==> src/rtl/tap_scan_sequencer.sv <==
// tap_scan_sequencer: command-driven TMS/TDI master for a 16-state TAP, with TDO capture and a TAP state mirror
// Ports:
//   clk, TRST                       clock (acts as TCK) and synchronous active-high reset
//   cmd_valid/cmd_ready             command handshake; ready only while the TAP sits in Run_Test_Idle
//   cmd_op, cmd_len, cmd_data       00 RESET, 01 IR scan, 10 DR scan, 11 RUNTEST; length; TDI bits LSB first
//   rsp_valid, rsp_data             one-cycle completion pulse of a scan and the captured TDO bits
//   busy                            inverse of cmd_ready
//   TMS, TDI, TDO                   TAP pins; TDO is sampled on the edges ending shift cycles
//   tap_state                       predicted TAP state, same encoding as the TAP's state_obs
module tap_scan_sequencer #(
    parameter int IR_LEN  = 4,
    parameter int DR_MAX  = 32,
    parameter int RST_CYC = 5
) (
    input  logic                    clk,
    input  logic                    TRST,
    input  logic                    cmd_valid,
    output logic                    cmd_ready,
    input  logic [1:0]              cmd_op,
    input  logic [$clog2(DR_MAX):0] cmd_len,
    input  logic [DR_MAX-1:0]       cmd_data,
    output logic                    rsp_valid,
    output logic [DR_MAX-1:0]       rsp_data,
    output logic                    busy,
    output logic                    TMS,
    output logic                    TDI,
    input  logic                    TDO,
    output logic [3:0]              tap_state
);
    localparam int IW = $clog2(DR_MAX);
    localparam int LW = IW + 1;
    localparam logic [1:0] OP_RESET = 2'b00;
    localparam logic [1:0] OP_IR    = 2'b01;
    localparam logic [1:0] OP_DR    = 2'b10;
    localparam logic [1:0] OP_RUN   = 2'b11;

    // Each state names the role of the cycle whose TMS/TDI it produces.
    typedef enum logic [3:0] {
        S_RST, S_RST0, S_IDLE, S_RUN, S_SEL_DR, S_SEL_IR,
        S_CAP, S_SH0, S_SHIFT, S_EXIT, S_UPD
    } state_t;

    state_t            state, state_n;
    logic [LW-1:0]     cnt, cnt_n, n_q, n_acc;
    logic [DR_MAX-1:0] data_q;
    logic              ir_q, accept, tms_n, tdi_n;

    function automatic logic [3:0] tap_next(input logic [3:0] s, input logic t);
        case (s)
            4'h0: tap_next = t ? 4'h0 : 4'h1;
            4'h1: tap_next = t ? 4'h2 : 4'h1;
            4'h2: tap_next = t ? 4'h9 : 4'h3;
            4'h3: tap_next = t ? 4'h5 : 4'h4;
            4'h4: tap_next = t ? 4'h5 : 4'h4;
            4'h5: tap_next = t ? 4'h8 : 4'h6;
            4'h6: tap_next = t ? 4'h7 : 4'h6;
            4'h7: tap_next = t ? 4'h8 : 4'h4;
            4'h8: tap_next = t ? 4'h2 : 4'h1;
            4'h9: tap_next = t ? 4'h0 : 4'hA;
            4'hA: tap_next = t ? 4'hC : 4'hB;
            4'hB: tap_next = t ? 4'hC : 4'hB;
            4'hC: tap_next = t ? 4'hF : 4'hD;
            4'hD: tap_next = t ? 4'hE : 4'hD;
            4'hE: tap_next = t ? 4'hF : 4'hB;
            4'hF: tap_next = t ? 4'h2 : 4'h1;
        endcase
    endfunction

    // IR scans are fixed length, DR lengths are clamped to 1..DR_MAX, RUNTEST takes cmd_len as is.
    assign n_acc = cmd_op == OP_IR  ? LW'(IR_LEN) :
                   cmd_op == OP_RUN ? cmd_len :
                   cmd_len == '0    ? LW'(1) :
                   cmd_len > LW'(DR_MAX) ? LW'(DR_MAX) : cmd_len;

    always_comb begin
        accept  = cmd_valid && cmd_ready;
        state_n = state;
        case (state)
            S_RST:    state_n = cnt == LW'(RST_CYC - 1) ? S_RST0 : S_RST;
            S_RST0:   state_n = S_IDLE;
            S_IDLE:   state_n = !accept ? S_IDLE :
                                cmd_op == OP_RESET ? S_RST :
                                cmd_op == OP_RUN ? (cmd_len == '0 ? S_IDLE : S_RUN) : S_SEL_DR;
            S_RUN:    state_n = cnt == n_q - 1'b1 ? S_IDLE : S_RUN;
            S_SEL_DR: state_n = ir_q ? S_SEL_IR : S_CAP;
            S_SEL_IR: state_n = S_CAP;
            S_CAP:    state_n = S_SH0;
            S_SH0:    state_n = S_SHIFT;
            S_SHIFT:  state_n = cnt == n_q - 1'b1 ? S_EXIT : S_SHIFT;
            S_EXIT:   state_n = S_UPD;
            S_UPD:    state_n = S_IDLE;
            default:  state_n = S_RST;
        endcase
        // cnt counts cycles spent in the current state; it restarts on every state change.
        cnt_n = state_n == state ? cnt + 1'b1 : '0;
        tms_n = state_n inside {S_RST, S_SEL_DR, S_SEL_IR, S_EXIT} ||
                (state_n == S_SHIFT && cnt_n == n_q - 1'b1);
        tdi_n = state_n == S_SHIFT && data_q[cnt_n[IW-1:0]];
    end

    always_ff @(posedge clk) begin
        if (TRST) begin
            state     <= S_RST;
            cnt       <= '0;
            TMS       <= 1'b1;
            TDI       <= 1'b0;
            cmd_ready <= 1'b0;
            busy      <= 1'b1;
            rsp_valid <= 1'b0;
            rsp_data  <= '0;
            tap_state <= 4'h0;
        end else begin
            state     <= state_n;
            cnt       <= cnt_n;
            TMS       <= tms_n;
            TDI       <= tdi_n;
            cmd_ready <= state_n == S_IDLE;
            busy      <= state_n != S_IDLE;
            rsp_valid <= state == S_UPD;
            // The mirror follows the TMS value the TAP consumes at this edge.
            tap_state <= tap_next(tap_state, TMS);
            if (accept && (cmd_op == OP_IR || cmd_op == OP_DR))
                rsp_data <= '0;
            else if (state == S_SHIFT)
                rsp_data[cnt[IW-1:0]] <= TDO;
        end
    end

    always_ff @(posedge clk) begin
        if (accept) begin
            ir_q   <= cmd_op == OP_IR;
            n_q    <= n_acc;
            data_q <= cmd_data;
        end
    end
endmodule

==> config.mk <==
export PLATFORM = ihp-sg13g2
export DESIGN_NAME = tap_scan_sequencer
export DESIGN_NICKNAME = d
export VERILOG_FILES = /design/src/rtl/tap_scan_sequencer.sv
export SDC_FILE = /design/constraint.sdc
export NUM_CORES = 1
export LEC_CHECK = 0
export ABC_AREA = 1
export BUFFER_PORTS_ARGS = -buffer_cell sg13g2_buf_2
export CORE_ASPECT_RATIO = 1.5
export CORE_MARGIN = 18
export CORE_UTILIZATION = 62
export CTS_CLUSTER_SIZE = 4
export DETAILED_ROUTE_END_ITERATION = 8
export PLACE_DENSITY = 0.88
export SETUP_SLACK_MARGIN = 0.02
export SLEW_MARGIN = 20
export SYNTH_ARGS = -nofsm -noshare
export SYNTH_HDL_FRONTEND = slang
export SYNTH_SLANG_ARGS = --single-unit
==> constraint.sdc <==
create_clock -name clk -period 3.2 [get_ports clk]
set_input_delay 0.32 -clock clk [delete_from_list [all_inputs] [get_ports clk]]
set_output_delay 0.32 -clock clk [all_outputs]
set_load 0.01 [all_outputs]
=== Word-level counts from Yosys, hierarchy flattened ===
Cells that the tools add are included.

* Add/sub/neg operators: 2
* $lt $le $gt $ge: 4
* Equal/unequal tests: 38
* Mux-type cells: 31
* Reduce and logical (&&, ||, !) cells: 18

{| class="wikitable"
|+ Operators by type and width
! kind !! number
|-
| 4-bit == test, second input constant || 13
|-
| 4-bit case mux with 12 select lines || 1
|-
| 4-bit by 3-bit == test with 1-bit output, second input constant || 10
|-
| 4-bit case mux with 10 select lines || 1
|-
| 32-bit bitwise mux || 1
|-
| 6-bit 2-to-1 mux || 4
|-
| 4-bit by 2-bit == test with 1-bit output, second input constant || 5
|-
| 4-bit 2-to-1 mux || 4
|-
| 3-bit 2-to-1 mux || 5
|-
| 6-bit == test || 2
|-
| 4-bit logical NOT || 3
|-
| 5-bit by 6-bit less-than comparator with 1-bit output, second input constant || 2
|-
| 1-bit 2-to-1 mux || 9
|-
| 4-bit by 1-bit == test with 1-bit output, second input constant || 2
|-
| 2-bit 2-to-1 mux || 4
|-
| 2-bit OR reduction || 4
|-
| 6-bit by 1-bit adder with 6-bit output, second input constant || 1
|-
| 6-bit by 3-bit == test with 1-bit output, second input constant || 1
|-
| 6-bit > comparator, second input constant || 1
|-
| 6-bit logical NOT || 1
|-
| 6-bit by 1-bit subtractor with 6-bit output, second input constant || 1
|-
| 1-bit binary-select mux with 5-bit select || 1
|-
| 1-bit demux with 5-bit select || 1
|-
| 5-bit by 1-bit greater-or-equal comparator with 1-bit output, second input constant || 1
|-
| 9 further kinds || 15
|}

* Register bits: 90
* Input bits: 44
* Output and inout bits: 41
* Logic and storage cells: 105

=== Depth between registers and ports, before layout ===
Gate-level depths: netlist (run 1).

* Word-level depth: 11
* Mapped depth: 24
* Depth with buffers taken out: 23

=== Worst setup path before layout (run 1) ===
OpenSTA, ideal clock, no wires.

* Path kind: register to register
* Start: register n_q[0]
* End: register TMS
* Library setup time: 0.116 ns
* Arrival: 1.816 ns
* Required time: 3.084 ns
* Slack: 1.268 ns
* Cell stages (with the launch flop): 18
* Path buffers: 1
* Clock period less this slack: 1.932 ns
* Cells stage by stage: dfrbpq_1 > nor2_2 > nand4_1 > xnor2_1 > xnor2_1 > nand2_2 > nand2_1 > nand2b_1 > nor2_2 > nor2_2 > nor2_2 > nand3b_1 > buf_4 > nand2_1 > nand4_1 > nor4_2 > nand2_1 > nand2_1

* Longest elaborated chain between the ends: 9
* Elaborated cells between the ends (all ways): 16
* Those cells by class: add/sub: 1; eq/ne: 7; mux: 4; reduce/logical: 4

{| class="wikitable"
|+ Ends and longest elaborated chain
! element !! line !! RTL
|-
| start: declaration || 44 || <nowiki>logic [LW-1:0] cnt, cnt_n, n_q, n_acc;</nowiki>
|-
| start signal: assignment || 132 || <nowiki>n_q <= n_acc;</nowiki>
|-
| 6-bit by 1-bit subtractor with 6-bit output (*) || 84, 89, 97 ||
|-
| 6-bit == test || 84, 89 ||
|-
| 1-bit 2-to-1 mux, on equally long branches || 84, 89 ||
|-
| 4-bit case mux with 10 select lines || 78 || <nowiki>case (state)</nowiki>
|-
| 4-bit == test || 95 || <nowiki>cnt_n = state_n == state ? cnt + 1'b1 : '0;</nowiki>
|-
| 6-bit 2-to-1 mux || 95 ||
|-
| 6-bit == test || 97 || <nowiki>(state_n == S_SHIFT && cnt_n == n_q - 1'b1);</nowiki>
|-
| 1-bit logical AND || 97 ||
|-
| 1-bit logical OR (*) || 96 || <nowiki>tms_n = state_n inside {S_RST, S_SEL_DR, S_SEL_IR, S_EXIT} ||</nowiki>
|-
| end signal: assignment || 115 || <nowiki>TMS <= tms_n;</nowiki>
|-
| end: declaration || 25 || <nowiki>output logic TMS,</nowiki>
|}

Every way passes the cells marked *; elsewhere a longest branch is shown, timed or not.
A chain may end at the register's enable or synchronous reset.

=== Final worst setup path (run 1) ===
* Start: register n_q[0]
* End: register TDI

* Longest elaborated chain between the ends: 9
* Elaborated cells between the ends (all ways): 11
* Those cells by class: add/sub: 1; eq/ne: 3; mux: 6; reduce/logical: 1

{| class="wikitable"
|+ Ends and longest elaborated chain
! element !! line !! RTL
|-
| 6-bit by 1-bit subtractor with 6-bit output (*) || 84, 89 ||
|-
| 6-bit == test (*) || 84, 89 ||
|-
| 1-bit 2-to-1 mux, on equally long branches || 84, 89 ||
|-
| 4-bit case mux with 10 select lines (*) || 78 ||
|-
| 4-bit == test || 95 ||
|-
| 6-bit 2-to-1 mux || 95 ||
|-
| 1-bit binary-select mux with 5-bit select || 98 || <nowiki>tdi_n = state_n == S_SHIFT && data_q[cnt_n[IW-1:0]];</nowiki>
|-
| 1-bit 2-to-1 mux (not written as such) || 98 ||
|-
| 1-bit logical AND (*) || 98 ||
|-
| end signal: assignment || 116 || <nowiki>TDI <= tdi_n;</nowiki>
|-
| end: declaration || 26 || <nowiki>output logic TDI,</nowiki>
|}

Every way passes the cells marked *; elsewhere a longest branch is shown, timed or not. The select of a mux whose other input is x is not followed.

==> metrics.txt, run 1 <==
status=finished with violations; failing checks=fanout limit; drt first pass iters=5; Slew HR=0.834; Lkg Pwr=279 nW; wire length per cell=22.5 µm; drt first-iter violations=344; Final Core Density=0.773; GRT Total Usage=0.107; worst-skew pair later-pin latency=0.30 ns; initial antenna violation count=0; Worst Path Arrival=2.73 ns; Synth Cell Area=9160 µm²; Root Buffer=buf_8; ANT cells=0; synthesized area per cell=14.4 µm²; Worst-path clk slew=0.03 ns; R2R cell count=18; Setup WS pre-CTS=0.750 ns; Final Wtd Congestion=0.518; WL final=18.6 mm; #FFs+latches synth=90; n_taps=0; Post-CTS Repair Setup Buffers=0; CP Launch Type=flop; clk sink count=90; IO buf count=84; most frequent cells in the layout=dfrbpq_1, tiehi, nand2_1; largest cells by area after synthesis=dfrbpq_1, nor3_1, nand2_1, a21oi_1, nor2_1; hold depth=3; Metal2 Routed Length=10.4 mm; hold_buf cts=0; Max VDD drop=5.04 mV; vias after detailed routing=4,850; synthesis warning total=1; max-cap viol count=0; fin worst setup slack=0.649 ns; # rows=39; I/O pins=85; hpwl dp=14.9 mm; unrepaired setup endpoints after global routing=no; max-fanout violation count=1; number of global-route vias before repair=4,588; setup violators final=0; first-pass GRT wire length=29.7 mm; WP data required=3.38 ns; Mapped Cells=638; Starting Density=0.628; global-route congestion overflow total=0; critical path class=reg2reg; min-delay worst type=in2reg; Core ar.=14,600 µm²; Post-DRT Antenna Nets=0; final hold violation count=0; Metal3 wire length=6.77 mm; share of the synthesized area in the top cell type=0.481; design area=11,300 µm²; largest net degree at the start of global routing=17; post-synthesis sequential area ratio=0.481; number of gates resized after cts=0; clock skew=0.00441 ns; FF-to-FF setup slack=0.65 ns; DP Area=10,500 µm²; Layout Nets=870; width of the die=135 µm; DIE AREA=25,000 µm²; CTS tree=built; deepest clock path buffer count=2; minimum clock period=2.55 ns; highest clock rate=392 MHz; setup_tns=0 ns; TritonCTS Buffers=17; CP endpoint kind=flop; Vias per Instance=5.84; post-synthesis cell type count=32; Slew Viols, Final=0; Worst Tran Pin Value=0.416 ns; wire length on Metal4=1.49 mm; Tcrit/Tclk final=0.797; P per Cell Area=329 nW/µm²; Residual DRC=0; Max FO, Critical Path=8; Area growth syn-to-layout=23.0%; htree depth=4; share of cells above drive strength 1=0.160; DIE HEIGHT=185 µm; Synth area leader=dfrbpq_1
sequential cells by signal (all words and copies together) (netlist names):
signal	cells
n_q	6
cnt	6
state	4
TMS	1
data_q	32
busy	1
ir_q	1
rsp_valid	1
rsp_data	32
tap_state	4
TDI	1
cmd_ready	1
power breakdown:
| part | internal (mW) | total [mW] | switching [mW] |
|---|---|---|---|
| sequential | 1.80 | 1.90 | 0.0959 |
| combinational | 0.282 | 0.719 | 0.437 |
| clock | 0.753 | 1.09 | 0.340 |
cell usage after synthesis, drive strengths merged:
master	number
nand2	98
dfrbpq	90
nor3	87
nor2	84
inv	70
a21oi	69
nand3	35
buf	29
mux2	14
o21ai	12
nand4	9
nor2b	9
xnor2	9
nand2b	7
and2	4
nor4	4
a21o	2
nand3b	2
xor2	2
a22oi	1
tiehi	1
stage by stage:
stage	power [mW]	std cells	hold slack, ns
floorplan	2.41	727	0.270
global placement	2.57	807	0.276
detailed placement	2.60	807	0.282
CTS	3.71	830	0.181
global route	3.86	830	0.172
finish	3.71	830	0.200
worst max-delay path, cell delays in order, from the launching register on:
cell	delay [ns]
dfrbpq_1	0.22
nor2_2	0.13
nand4_1	0.27
xnor2_1	0.28
xnor2_1	0.15
nand2_2	0.09
a21oi_2	0.08
nand3_1	0.11
nand2_2	0.11
nand3_1	0.24
buf_1	0.21
inv_2	0.11
nand2_1	0.08
nand2_1	0.05
nand3_1	0.08
nand3_1	0.05
nand2_1	0.06
nand2_1	0.05
a21oi_2	0.06
cell families (layout without fill, tap and decap cells):
family | Yosys count | after routing | synth area share
xor+xnor | 11 | 11 | 0.0174
buf+inv | 99 | 202 | 0.0721
other cells | 1 | 90 | 0.000792
mux | 14 | 14 | 0.0277
simple gates | 339 | 339 | 0.315
flops | 90 | 90 | 0.481
compound gates | 84 | 84 | 0.0860
layout make-up:
type                       instances  area [µm²]
sequential                        90        4410
multi-input combinational        448        4080
fill                             619        3310
timing repair buffer             109         943
clock buffer                      17         749
tie                               90         653
inverter                          70         394
clock inverter                     6        32.7
worst paths after layout:
check	from	endpoint
min reg2reg	data_q[19]	data_q[19]
max reg2reg	n_q[0]	TDI
max	n_q[0]	TDI
min	cmd_data[24]	data_q[24]
metal layers:
metal | share of wire | global-route usage | vias up
Metal3 | 0.36 | 0.133 | 232
Metal1 | - | - | 2463
Metal4 | 0.080 | 0.00854 | 0
Metal5 | 0 | 0 | -
Metal2 | 0.56 | 0.305 | 2155
No activity file was read; power rests on OpenSTA's default activity.
==> run 2: changes to the inputs <==
CORE_UTILIZATION = 57   (was 62)
PLACE_DENSITY = 0.82   (was 0.88)
clock period = 2.6 ns   (was 3.2 ns; I/O delays follow)
==> metrics.txt, run 2 (same netlist as run 1, synthesis figures left out) <==
status=finished with violations; failing checks=fanout limit; Core ar.=15,600 µm²; highest clock rate=418 MHz; Worst Tran Pin Value=0.446 ns; most frequent cell on the critical path=nand3_1; width of the die=140 µm; share of cells above drive strength 1=0.162; P per Cell Area=404 nW/µm²; worst-skew pair later-pin latency=0.30 ns; Metal3 wire length=6.84 mm; Layout Nets=874; ANT cells=0; max-fanout violation count=1; htree depth=4; Worst-path clk slew=0.03 ns; Max FO, Critical Path=8; largest registers=data_q: 32 flops, rsp_data: 32 flops; Area growth syn-to-layout=23.3%; Root Buffer=buf_8; wire length per cell=22.3 µm; vias after detailed routing=4,770; drt first-iter violations=484; Post-DRT Antenna Nets=0; Tcrit/Tclk final=0.920; I/O pins=85; initial antenna violation count=0; Vias per Instance=5.72; wire length on Metal4=1.39 mm; TritonCTS Buffers=17; Slew HR=0.822; largest net degree at the start of global routing=17; critical path class=reg2reg; Max VDD drop=5.10 mV; CP endpoint kind=flop; clock skew=0.00410 ns; final hold violation count=0; hold depth=2; minimum clock period=2.39 ns; slowest CP cell=xnor2_1; min-delay worst type=in2reg; slowest cell delay on critical path=0.26 ns; hold_buf cts=0; # rows=40; clk sink count=90; Final Wtd Congestion=0.543; number of gates resized after cts=0; setup violators final=0; WL final=18.6 mm; Starting Density=0.587; Post-Layout Cell Count=834; DIE AREA=26,700 µm²; R2R cell count=16; number of global-route vias before repair=4,637; Placed Cells=808; DP Area=10,500 µm²; Lkg Pwr=331 nW; Metal2 Routed Length=10.4 mm; n_taps=0; GRT Total Usage=0.0995; CTS tree=built; global-route congestion overflow total=0; design area=11,300 µm²; unrepaired setup endpoints after global routing=no; hpwl dp=14.9 mm; DIE HEIGHT=191 µm; WP data required=2.77 ns; most frequent cells in the layout=dfrbpq_1, tiehi, nand2_1; IO buf count=84; Slew Viols, Final=0; deepest clock path buffer count=2; Worst Path Arrival=2.56 ns; first-pass GRT wire length=29.8 mm; Final Core Density=0.724; max-cap viol count=0; CP Launch Type=flop; drt first pass iters=4; setup_tns=0 ns; CP Cell Sequence=nor2_2 > nand4_1 > xnor2_1 > xnor2_1 > nand2_2 > a21oi_2 > nand3_1 > nand2_2 > nand3_1 > inv_1 > nand3_1 > nand3_1 > nand2_1 > nand2_1 > nand2_1 > a21oi_2; Residual DRC=0
## run 2: changes by cell type in the layout (fill, tap and decap cells not counted)
cell / previous run / this run
buf_1: 25 / 27
buf_2: 84 / 86
## run 2: critical path, delay by kind of cell, from the launching register on
family | cells | cell delay [ns]
AND/OR/NAND/NOR | 11 | 1.28
XOR/XNOR | 2 | 0.41
flip-flops | 1 | 0.22
AO/OA/AOI/OAI | 2 | 0.14
buffers and inverters | 1 | 0.22
## run 2: path summary, 6_finish.rpt
path,from,endpoint,slack [ns]
max reg2reg,n_q[0],TDI,0.21
max,n_q[0],TDI,0.21
min,TRST,tap_state[1],0.12
min reg2reg,rsp_data[24],rsp_data[24],0.29
## run 2: metal layers
| layer | part of all wire | vias to the layer above | global-route usage |
|---|---|---|---|
| Metal5 | 0.00011 | - | 0 |
| Metal2 | 0.56 | 2086 | 0.291 |
| Metal3 | 0.37 | 203 | 0.123 |
| Metal1 | - | 2479 | - |
| Metal4 | 0.075 | 2 | 0.00789 |
## run 2: stage by stage
step           setup WS (ns)  total power, mW  hold WS (ns)
6_report               0.207             4.56         0.121
5_1_grt               0.0450             4.76         0.109
4_1_cts                0.207             4.57         0.101
3_5_place_dp           0.243             3.20         0.280
3_3_place_gp           0.356             3.17         0.276
2_1_floorplan          0.668             2.97         0.270
## run 2: area by class of cell
cell class | instances | area (µm²)
multi-input cells | 448 | 4080
clock buffers | 17 | 749
tie cells | 90 | 653
inverters | 70 | 394
repair buffers | 113 | 976
fillers | 746 | 4310
clock inverters | 6 | 32.7
flip-flops and latches | 90 | 4410
## run 2: what timing repair did
item,in CTS,in global routing
setup endpoints to repair,0,1
setup buffers,0,3
endpoints found under the hold margin,0,0
## run 2: power by group
| group | switching [mW] | internal, mW | total, mW |
|---|---|---|---|
| logic | 0.529 | 0.354 | 0.882 |
| registers | 0.116 | 2.22 | 2.33 |
| clock network | 0.424 | 0.927 | 1.35 |
==> run 3: changes to the inputs <==
RECOVER_POWER = 25   (was unset)
==> metrics.txt, run 3 (same netlist as run 1, synthesis figures left out) <==
Lkg Pwr=329 nW; Residual DRC=0; n_taps=0; critical path class=reg2reg; final hold violation count=0; clock skew=0.00440 ns; min-delay worst type=in2reg; Post-Layout Cell Count=834; hpwl dp=14.9 mm; Root Buffer=buf_8; Worst-path clk slew=0.03 ns; R2R cell count=16; most frequent cells in the layout=dfrbpq_1, tiehi, nand2_1; WL final=18.5 mm; slowest CP cell=xnor2_1; Slew Viols, Final=0; Vias per Instance=5.73; share of cells above drive strength 1=0.125; Area growth syn-to-layout=22.7%; DIE HEIGHT=191 µm; Final Wtd Congestion=0.543; max-fanout violation count=1; initial antenna violation count=0; global-route congestion overflow total=0; htree depth=4; wire length per cell=22.2 µm; Max VDD drop=5.09 mV; status=finished with violations; hold depth=2; WP data required=2.77 ns; failing checks=fanout limit; CP Launch Type=flop; most frequent cell on the critical path=nand3_1; number of gates resized after cts=0; setup violators final=0; CP Cell Sequence=nor2_2 > nand4_1 > xnor2_1 > xnor2_1 > nand2_2 > a21oi_2 > nand3_1 > nand2_2 > nand3_1 > inv_1 > nand3_1 > nand3_1 > nand2_1 > nand2_1 > nand2_1 > a21oi_2; IO buf count=84; Max FO, Critical Path=8; setup_tns=0 ns; highest clock rate=419 MHz; # rows=40; drt first pass iters=4; largest net degree at the start of global routing=17; number of global-route vias before repair=4,637; design area=11,200 µm²; worst-skew pair later-pin latency=0.30 ns; slowest cell delay on critical path=0.26 ns; TritonCTS Buffers=17; Tcrit/Tclk final=0.917; I/O pins=85; Core ar.=15,600 µm²; max-cap viol count=0; deepest clock path buffer count=2; Starting Density=0.587; hold_buf cts=0; width of the die=140 µm; Worst Tran Pin Value=0.446 ns; CTS tree=built; Slew HR=0.822; first-pass GRT wire length=29.8 mm; Placed Cells=808; clk sink count=90; GRT Total Usage=0.0995; Setup WS pre-CTS=0.243 ns; DP Area=10,500 µm²; minimum clock period=2.38 ns; Final Core Density=0.720; Worst Path Arrival=2.55 ns; vias after detailed routing=4,777; largest registers=data_q: 32 flops, rsp_data: 32 flops; P per Cell Area=406 nW/µm²; DIE AREA=26,700 µm²; CP endpoint kind=flop; Post-DRT Antenna Nets=0; drt first-iter violations=553; Layout Nets=874; ANT cells=0; fin worst setup slack=0.216 ns; Post-CTS Repair Setup Buffers=0; unrepaired setup endpoints after global routing=no
run 3: final cells by class:
| type | count | area [µm²] |
|---|---|---|
| Sequential cell | 90 | 4410 |
| Inverter | 70 | 394 |
| Fill cell | 768 | 4370 |
| Clock inverter | 6 | 32.7 |
| Clock buffer | 17 | 749 |
| Timing Repair Buffer | 113 | 922 |
| Multi-Input combinational cell | 448 | 4080 |
| Tie cell | 90 | 653 |
run 3: where the power goes:
group          internal, mW  switching, mW
clock                 0.927          0.425
combinational         0.353          0.528
sequential             2.21          0.115
total                  3.50           1.07
run 3: worst max-delay path: cells and delay by family (launching register included):
kind | cells | cell delay (ns)
simple gates | 11 | 1.28
xor+xnor | 2 | 0.41
flops | 1 | 0.22
buf+inv | 1 | 0.22
compound gates | 2 | 0.14
run 3: per-layer routing:
metal	track usage	wire length, µm	up-vias
Metal4	0.00789	1350	0
Metal5	0	0	-
Metal1	-	-	2479
Metal2	0.291	10400	2103
Metal3	0.123	6760	195
run 3: worst paths after layout:
kind	start	slack, ns	end
max	n_q[0]	0.22	TDI
min	TRST	0.12	tap_state[1]
max reg2reg	n_q[0]	0.22	TDI
min reg2reg	rsp_data[24]	0.29	rsp_data[24]
run 3: stage by stage:
stage | hold slack [ns] | total power [mW]
floorplan | 0.270 | 2.97
global placement | 0.276 | 3.17
detailed placement | 0.280 | 3.20
CTS | 0.101 | 4.57
global route | 0.109 | 4.76
finish | 0.119 | 4.56
